**src/rtl/seq_detect_prog.sv**
```systemverilog
// seq_detect_prog: programmable serial bit-pattern detector.
// Keeps a shift register of the most recent accepted bits and compares the
// newest 'len' of them against a run-time loadable pattern. Matches are
// reported as a registered one-cycle pulse and accumulated in a saturating
// counter. Loading a configuration restarts detection from an empty history.
module seq_detect_prog #(
    parameter int                 MAX_LEN = 8,
    parameter int                 LEN_W   = $clog2(MAX_LEN) + 1,
    parameter int                 CNT_W   = 8,
    parameter logic [MAX_LEN-1:0] RST_PAT = MAX_LEN'(8'b0000_1101),
    parameter int                 RST_LEN = 4,
    parameter bit                 RST_OVL = 1'b1
) (
    input  logic               clk,
    input  logic               rst,
    input  logic               din,
    input  logic               din_valid,
    input  logic               cfg_load,
    input  logic [MAX_LEN-1:0] cfg_pattern,
    input  logic [LEN_W-1:0]   cfg_len,
    input  logic               cfg_overlap,
    input  logic               cnt_clr,
    output logic               match,
    output logic [CNT_W-1:0]   match_count,
    output logic               cfg_err
);

    localparam logic [LEN_W-1:0] MAX_L   = LEN_W'(MAX_LEN);
    localparam logic [CNT_W-1:0] CNT_MAX = '1;

    // Bit history (hist[0] is the newest bit) and how many valid bits it holds
    logic [MAX_LEN-1:0] hist;
    logic [MAX_LEN-1:0] hist_n;
    logic [LEN_W-1:0]   fill;
    logic [LEN_W-1:0]   fill_n;

    // Active configuration
    logic [MAX_LEN-1:0] pat;
    logic [LEN_W-1:0]   len;
    logic               ovl;

    // Per-cycle decode
    logic [MAX_LEN-1:0] mask;
    logic               accept;
    logic               cfg_ok;
    logic               hit;

    // Decode the beat: shifted history, saturated fill, and the hit test on the low 'len' bits
    always_comb begin
        accept = din_valid & ~cfg_load;
        cfg_ok = (cfg_len != '0) && (cfg_len <= MAX_L);
        hist_n = {hist[MAX_LEN-2:0], din};
        fill_n = (fill >= MAX_L) ? MAX_L : fill + 1'b1;
        mask   = '0;
        for (int i = 0; i < MAX_LEN; i++) begin
            mask[i] = (LEN_W'(i) < len);
        end
        hit = accept && (fill_n >= len) && (((hist_n ^ pat) & mask) == '0);
    end

    // History, fill and configuration registers; a legal load clears history, an illegal one changes nothing
    always_ff @(posedge clk) begin
        if (rst) begin
            hist <= '0;
            fill <= '0;
            pat  <= RST_PAT;
            len  <= LEN_W'(RST_LEN);
            ovl  <= RST_OVL;
        end else if (cfg_load) begin
            if (cfg_ok) begin
                pat  <= cfg_pattern;
                len  <= cfg_len;
                ovl  <= cfg_overlap;
                hist <= '0;
                fill <= '0;
            end
        end else if (accept) begin
            hist <= hist_n;
            fill <= (hit && !ovl) ? '0 : fill_n;
        end
    end

    // Registered status pulses: match for a hit, cfg_err for a load with an out-of-range length
    always_ff @(posedge clk) begin
        if (rst) begin
            match   <= 1'b0;
            cfg_err <= 1'b0;
        end else begin
            match   <= hit;
            cfg_err <= cfg_load & ~cfg_ok;
        end
    end

    // Saturating match counter; a clear coinciding with a hit leaves that hit counted
    always_ff @(posedge clk) begin
        if (rst) begin
            match_count <= '0;
        end else if (cnt_clr) begin
            match_count <= hit ? CNT_W'(1) : '0;
        end else if (hit && (match_count != CNT_MAX)) begin
            match_count <= match_count + 1'b1;
        end
    end

endmodule

```
**config.mk**
```make
export PLATFORM = ihp-sg13g2
export DESIGN_NAME = seq_detect_prog
export DESIGN_NICKNAME = d
export VERILOG_FILES = /design/src/rtl/seq_detect_prog.sv
export SDC_FILE = /design/constraint.sdc
export NUM_CORES = 1
export LEC_CHECK = 0
export ABC_AREA = 1
export BUFFER_PORTS_ARGS = -buffer_cell sg13g2_buf_1
export CORE_MARGIN = 25
export CORE_UTILIZATION = 61
export DETAILED_ROUTE_END_ITERATION = 7
export PLACE_DENSITY = 0.95
export SLEW_MARGIN = 5
export SYNTH_ARGS = -nofsm -noshare
export SYNTH_HDL_FRONTEND = slang
export SYNTH_SLANG_ARGS = --single-unit
```
**constraint.sdc**
```tcl
create_clock -name clk -period 2.04 [get_ports clk]
set_clock_uncertainty 0.05 [all_clocks]
set_input_delay 0.306 -clock clk [delete_from_list [all_inputs] [get_ports clk]]
set_output_delay 0.306 -clock clk [all_outputs]
set_load 0.005 [all_outputs]
```
Word-level counts from Yosys, hierarchy flattened --
Index checks and enable logic that the tools add are counted.
Operators by class: add/sub/neg operators 2, order comparisons 11, eq/ne operators 2, muxes and demuxes 11, bitwise operators 6, reductions and logical operators 12
Operators with widths (number):
- $mux 7 | 3
- $mux 4 | 5
- $lt 3x4->1 const A | 4
- $mux 8 | 2
- $add 8x1->8 const B | 1
- $and 8x8->8 | 1
- $logic_not 8->1 | 1
- $lt 1x4->1 const A | 2
- $lt 2x4->1 const A | 2
- $ne 8x8->1 const B | 1
- $xor 8x8->8 | 1
- $logic_and 1x1->1 | 5
- $add 4x1->4 const B | 1
- $ge 4x4->1 | 1
- $ge 4x4->1 const B | 1
- $le 4x4->1 const B | 1
- $reduce_and 2->1 | 2
- $reduce_bool 2->1 | 2
- $reduce_bool 4->1 | 1
- $and 1x1->1 | 2
- $ne 2x1->1 const B | 1
- $not 1->1 | 2
- $logic_not 1->1 | 1
- $mux 1 | 1
Word-level totals: flip-flop bits (word level) 34

Depth between registers and ports, before layout --
Gate-level depths: netlist of run 1.
word-level depth 9, depth in mapped cells 13, mapped depth without buffers 13

Least setup slack after synthesis of run 1 --
OpenSTA, ideal clock, no wires.
kind input -> register, start in cfg_load, end reg match_count[0], arrival time 1024 ps, required time 1870 ps, setup slack 845 ps, stages on the path 10, cell sequence inv_1 nand2_1 a21oi_1 nand3_1 a21oi_2 nand2_2 nor2b_2 nand2_1 nand3_1 nand2_1
Between the ends: longest elaborated chain between the ends 6, elaborated cells on any way between the ends 8, those cells by class mux: 2; bitwise: 2; reduce/logical: 4
RTL lines:
- start, declared | line 18 | input logic cfg_load,
- $not 1->1 * | line 50 | accept = din_valid & ~cfg_load;
- $and 1x1->1 * | line 50
- $logic_and 1x1->1 * (2 in series) | line 58 | hit = accept && (fill_n >= len) && (((hist_n ^ pat) & mask) == '0);
- $mux 1 or $logic_and 1x1->1 (tied branches) | line 99, 100
- $mux 8 or $reduce_bool 2->1 (tied branches)
- end signal, assigned | line 99 | match_count <= hit ? CNT_W'(1) : '0;
- end signal, assigned | line 101 | match_count <= match_count + 1'b1;
- end, declared | line 24 | output logic [CNT_W-1:0] match_count,
Mark *: on every way between the ends. The rest lies on a longest branch, timed or not. A chain may end at the register's enable or synchronous reset.

Final worst setup path of run 1 --
start reg fill[0], end reg match_count[6]
Between the ends: longest elaborated chain between the ends 7, elaborated cells on any way between the ends 8, those cells by class add/sub: 1; order compare: 2; mux: 1; reduce/logical: 4
RTL lines:
- start, declared | line 34 | logic [LEN_W-1:0] fill;
- start signal, assigned | line 79 | fill <= (hit && !ovl) ? '0 : fill_n;
- $add 4x1->4 or $ge 4x4->1 (tied branches) | line 53 | fill_n = (fill >= MAX_L) ? MAX_L : fill + 1'b1;
- $mux 4 * | line 53
- $ge 4x4->1 * | line 58
- $logic_and 1x1->1 * (2 in series) | line 58
- $logic_and 1x1->1 * | line 100 | end else if (hit && (match_count != CNT_MAX)) begin
- $reduce_bool 2->1 (no line) *
Marked as above.

==> results of run 1 <==
## metal layers
metal / vias up / GRT usage (%)
Metal2: 690 / 14.4
Metal3: 38 / 8.39
Metal1: 848 / -
Metal4: 0 / 0
Metal5: - / 0
## state kept, by name, summed over array words and instances (netlist names)
name,flops
cfg_err,1
fill,4
hist,7
len,4
match,1
match_count,8
ovl,1
pat,8
## layout make-up
cell class	count	area, um2
flip-flops and latches	34	1670
multi-input cells	151	1350
fillers	214	1070
repair buffers	35	254
tie cells	34	247
inverters	27	147
clock buffers	9	131
clock inverters	6	32.7
## cell usage in the layout (no fill, tap or decap), types with 8 or more instances in the layout
cell type,instances
nor2_1,20
nand2_1,41
dfrbpq_1,34
buf_1,35
buf_4,9
o21ai_1,13
nand3_1,10
inv_1,33
a21oi_1,26
a22oi_1,8
tiehi,34
## worst min path at each step
| stage | start | to | slack, ns | cells after the start |
|---|---|---|---|---|
| final | cfg_pattern[5] | pat[5] | 0.20 | 3 |
| after global routing | cfg_pattern[5] | pat[5] | 0.19 | 3 |
| after CTS | cfg_pattern[5] | pat[5] | 0.19 | 3 |
| after detailed placement | match_count[3] | match_count[3] | 0.24 | 2 |
| after global placement | match_count[3] | match_count[3] | 0.24 | 2 |
| after floorplan | ovl | ovl | 0.23 | 2 |
## cells by family (layout without fill, tap and decap cells)
logic type / count (synthesis) / in the layout
buffers and inverters: 33 / 77
AO/OA/AOI/OAI: 48 / 48
flip-flops: 34 / 34
XOR/XNOR: 9 / 9
AND/OR/NAND/NOR: 94 / 94
other: 1 / 34
## per-stage QoR
step / instances / setup slack, ns / utilization [%] / power [W] / area, um2
5_1_grt: 296 / 0.544 / 78.1 / 0.00140 / 3830
6_report: 296 / 0.683 / 78.1 / 0.00135 / 3830
2_1_floorplan: 252 / 0.845 / - / 0.00101 / 3460
3_3_place_gp: 281 / 0.587 / 74.8 / 0.00103 / 3660
4_1_cts: 296 / 0.684 / 78.1 / 0.00136 / 3830
3_5_place_dp: 281 / 0.502 / 74.8 / 0.00103 / 3660
## power by group through the flow
stage          clock (W)  sequential [W]  combinational, W
3_5_place_dp           0        0.000943         0.0000917
2_1_floorplan          0        0.000938         0.0000670
5_1_grt         0.000356        0.000933          0.000109
3_3_place_gp           0        0.000942         0.0000875
4_1_cts         0.000331        0.000933         0.0000929
6_report        0.000326        0.000932         0.0000951
## cell usage after synthesis
library cell,instances
nor2b_1,3
nor2_1,20
a21oi_1,26
buf_2,2
a22oi_1,8
nand2b_1,5
and2_1,1
nor3_1,3
a21oi_2,1
nand3_1,10
xnor2_1,4
tiehi,1
nor2_2,5
o21ai_1,13
inv_1,27
nand2_1,41
nand2_2,5
buf_1,4
dfrbpq_1,34
xor2_1,5
nor2b_2,1
## worst max-delay path: cells and delay by family (launching register included)
kind	cells	cell delay, ns
flops	1	0.24
compound gates	2	0.18
simple gates	9	0.71
buf+inv	1	0.06
==> impl_metrics.ini, run 1 <==
[timing]
finalCritPeriodShare_pct = 66.5
finalCriticalPeriod_ns = 1.36
fmax_mhz = 737
fin_setup_tns_ns = 0
rsz0062_at_grt = no
drv_slew = 0
hold-worst-slack_ns = 0.199
hold_viol = 0
worst_pin_slew_ns = 0.257
setup_viol = 0
slew-limit-headroom_pct = 89.7
drv_fanout = 0

[routing]
wl_um = 5800
dr.max_layer_used = Metal4
drc = 0
first_pass_iters = 4
vias = 1576
antenna_left = 0
wl_metal3_um = 2470
wl_per_cell_um = 19.6
metal4_length_um = 217
drt_iter0_drc = 107
wl_metal2_um = 3110
via_per_inst = 5.32

[worst_setup_path]
max_stage_delay_ns = 0.24
rr_worst_depth = 12
cp-start-kind = flip-flop
critical_path.startpoint = fill[0]
critical_path_class = reg2reg
rrSetupSlack_ns = 0.68
crit_slowest_cell = dfrbpq_1
critPathMaxFanout = 6
end_kind = flip-flop
r2r-start = fill[0]
timing.rr.end = match_count[6]
path_common_cell = nand2_2
endpoint = match_count[6]
worstPathRequired_ns = 2.07
worstPathCellList = nand2_2 -> nand2_2 -> nand2_2 -> inv_1 -> nor2_1 -> a21oi_1 -> nand2_1 -> nand2_1 -> nand2_2 -> nor2b_2 -> nand2b_1 -> a21oi_1
worst-endpoint-arrival_ns = 1.39

[synthesis]
yosysTopAreaCellShare_pct = 51.8
synth_compound_area_share_pct = 14.1
ys_ff_latch = 34
synth-simple-area-share_pct = 23.7
ys_types = 21
synth_largest_area_cell = dfrbpq_1
synth_warnings = 1
synth_xor_area_share_pct = 4.06
synthMuxAreaShare_pct = 0
yosys-top-cells-area = dfrbpq_1 52%, nand2_1 9.3%, a21oi_1 7.3%, inv_1 4.6%, nor2_1 4.5%
syn_avg_cell_area_um2 = 14.7
syn_inst = 219
synth.cell_area_um2 = 3220
yosysSeqAreaShare_pct = 51.8
synth_comb_area_leader = simple AND/OR/NAND/NOR gates

[power_and_ir_drop]
p_per_area_nw_per_um2 = 354
sequentialPowerShare_pct = 68.9
switching_share_pct = 17.0
pwr-share-clk_pct = 24.1
peakVddDrop_mv = 3.08
switchingPower_w = 0.000230
total_leakage_power_nw = 85.4
p_int_w = 0.00112
p_comb_share_pct = 7.0

[floorplan]
die_y_um = 123
rows = 18
die-area_um2 = 15000
die_w_um = 123
core_um2 = 4900
ios = 29
start_util_pct = 65.7
tap-cell-count = 0

[global_routing]
grt_max_degree = 9
grt_pass1_wl_um = 9450
grt_pass1_vias = 1546
antenna_found_initial = 0
grt_usage_pct = 5.53
overflow = 0

[outcome]
status = finished, final reports clean

[cts]
cts_buffers = 9
insertion_delay_ns = 0.22
clockBufferDepth = 2
ctsResizeCount = 0
cts-htree-levels = 3
cts-root-buf = buf_4
cts_hold_buf = 0
cts_tree = built
cts.sinks = 34
cts.reportedPaths.clkPinSlew_ns = 0.04
postCtsSetupRepairBufs = 0

[layout]
antenna_cells = 0
synthToLayoutAreaGrowth_pct = 19.0
final_nets = 311
drive_above_1_share_pct = 7.09

[placed_design]
port_buffers = 28
hpwl_um = 4720
gp_congestion = 0.499

[hold_path]
worstHoldPathType = in2reg

[job]
drv_cap = 0
Note: power is estimated with default switching activity, not from simulation.
==> run 2, diff against run 1 <==
CORE_UTILIZATION = 56   (was 61)
PLACE_DENSITY = 0.91   (was 0.95)
clock period = 1.3 ns   (was 2.04 ns; I/O delays follow)
==> run 2 against run 1 <==
  * Combinational power grew 83%
  * Core utilization shrank 3.9 points
  * Sequential power grew 57%
  * Final area grew 4.3%
  * Fmax grew 1.7%
  * Sequential cell count is the same
  * Highest routed layer unchanged
  * Count of clock-buffer cells in the layout is the same
  * Power grew 59%
  * The flow now finishes with violations (setup timing)
  * Cell count grew 4.7%
  * Non-clock buffer count grew 14
  * Critical path type unchanged
  * Sequential share of layout area shrank 1.6 points
==> impl_metrics.ini, run 2 (synthesis results as in run 1) <==
[timing]
drv_fanout = 0
worst_pin_slew_ns = 0.268
hold_viol = 0
hold-worst-slack_ns = 0.0820
slew-limit-headroom_pct = 89.3
finalCriticalPeriod_ns = 1.33
finalCritPeriodShare_pct = 103
fmax_mhz = 749
rsz0062_at_grt = yes
layout_setup_ws_ns = -0.0343
fin_setup_tns_ns = -0.0722
setup_viol = 5
drv_slew = 0

[routing]
vias = 1629
wl_per_cell_um = 19.8
metal4_length_um = 388
wl_um = 6140
drt_iter0_drc = 78
antenna_left = 0
wl_metal2_um = 3280
wl_metal3_um = 2480
drc = 0
first_pass_iters = 4
via_per_inst = 5.25

[floorplan]
core_um2 = 5380
die_y_um = 126
rows = 19
tap-cell-count = 0
die-area_um2 = 15800
ios = 29
die_w_um = 126
start_util_pct = 59.8

[cts]
clockBufferDepth = 2
insertion_delay_ns = 0.22
cts.reportedPaths.clkPinSlew_ns = 0.04
cts-htree-levels = 3
cts.sinks = 34
cts_tree = built
cts_buffers = 9
cts-root-buf = buf_4
cts_hold_buf = 0

[layout]
drive_above_1_share_pct = 13.2
synthToLayoutAreaGrowth_pct = 24.1
final_common_cell = buf_1
antenna_cells = 0
reg_top3 = match_count x8, pat x8, hist x7
layout_common_cells = 47 x buf_1, 35 x nand2_1, 34 x tiehi
final_nets = 325

[worst_setup_path]
timing.rr.end = match_count[1]
critical_path_class = reg2reg
worstPathRequired_ns = 1.36
r2r-start = len[3]
end_kind = flip-flop
rr_worst_depth = 12
cp-start-kind = flip-flop
rrSetupSlack_ns = -0.03
worst-endpoint-arrival_ns = 1.39
critPathMaxFanout = 6

[hold_path]
hp-start = cfg_pattern[5]
hold_depth = 3
worstHoldPathType = in2reg
min_to = pat[5]

[power_and_ir_drop]
p_per_area_nw_per_um2 = 538
total_leakage_power_nw = 104
peakVddDrop_mv = 4.38

[global_routing]
grt_pass1_wl_um = 9530
grt_usage_pct = 5.52
grt_max_degree = 9
antenna_found_initial = 0
overflow = 0
grt_pass1_vias = 1602

[outcome]
violations = setup timing
status = finished, violations left

[placed_design]
hpwl_um = 4820
port_buffers = 28
gp_congestion = 0.483

[job]
drv_cap = 0
run 2: metrics by stage:
stage	cell area, um2	util, %	power (W)	cells	setup slack [ns]
2_1_floorplan	3460	-	0.00158	252	0.189
3_3_place_gp	3740	69.5	0.00162	291	0.0196
3_5_place_dp	3740	69.5	0.00163	291	-0.0541
4_1_cts	3900	72.6	0.00214	306	0.0103
5_1_grt	3990	74.2	0.00223	310	-0.141
6_report	3990	74.2	0.00215	310	-0.0343
run 2: final cells by class:
| cell class | instances | area, um2 |
|---|---|---|
| Inverter | 27 | 149 |
| Clock inverter | 6 | 32.7 |
| Timing Repair Buffer | 49 | 359 |
| Fill cell | 246 | 1390 |
| Multi-Input combinational cell | 151 | 1400 |
| Sequential cell | 34 | 1670 |
| Tie cell | 34 | 247 |
| Clock buffer | 9 | 131 |
run 2: per-layer routing:
metal,global-route usage (%),share of wire [%]
Metal5,0,0
Metal4,0.118,6.3
Metal3,7.89,40
Metal2,14.9,53
run 2: worst max path at each step:
stage	to	slack, ns	startpoint
5_1_grt	match_count[2]	-0.14	len[1]
4_1_cts	match_count[2]	0.01	len[1]
6_report	match_count[1]	-0.03	len[3]
3_3_place_gp	pat[5]	0.02	cfg_len[0]
3_5_place_dp	pat[5]	-0.05	cfg_len[1]
2_1_floorplan	match_count[0]	0.19	fill[0]
run 2: critical path, stage by stage, from the launching register on:
cell and delay (ns):
dfrbpq_2 0.20, nor2_2 0.07, inv_2 0.05, nor2_2 0.07, nand2_1 0.09, nand2_2 0.05
nand3_1 0.10, a21oi_2 0.09, nand2_2 0.08, nor2b_2 0.14, nand2b_1 0.13, nand2_1 0.05
a21oi_1 0.04
run 2: report_power, final:
| part | switching, W | total, W | internal [W] |
|---|---|---|---|
| combinational | 0.000109 | 0.000174 | 0.0000645 |
| clock | 0.000246 | 0.000512 | 0.000267 |
| sequential | 0.0000176 | 0.00146 | 0.00144 |
run 2: what timing repair did:
action	in CTS	in global routing
hold endpoints to repair	0	0
gates resized for setup	1	17
setup endpoints to repair	1	12
pin swaps	1	3
setup buffers	0	4
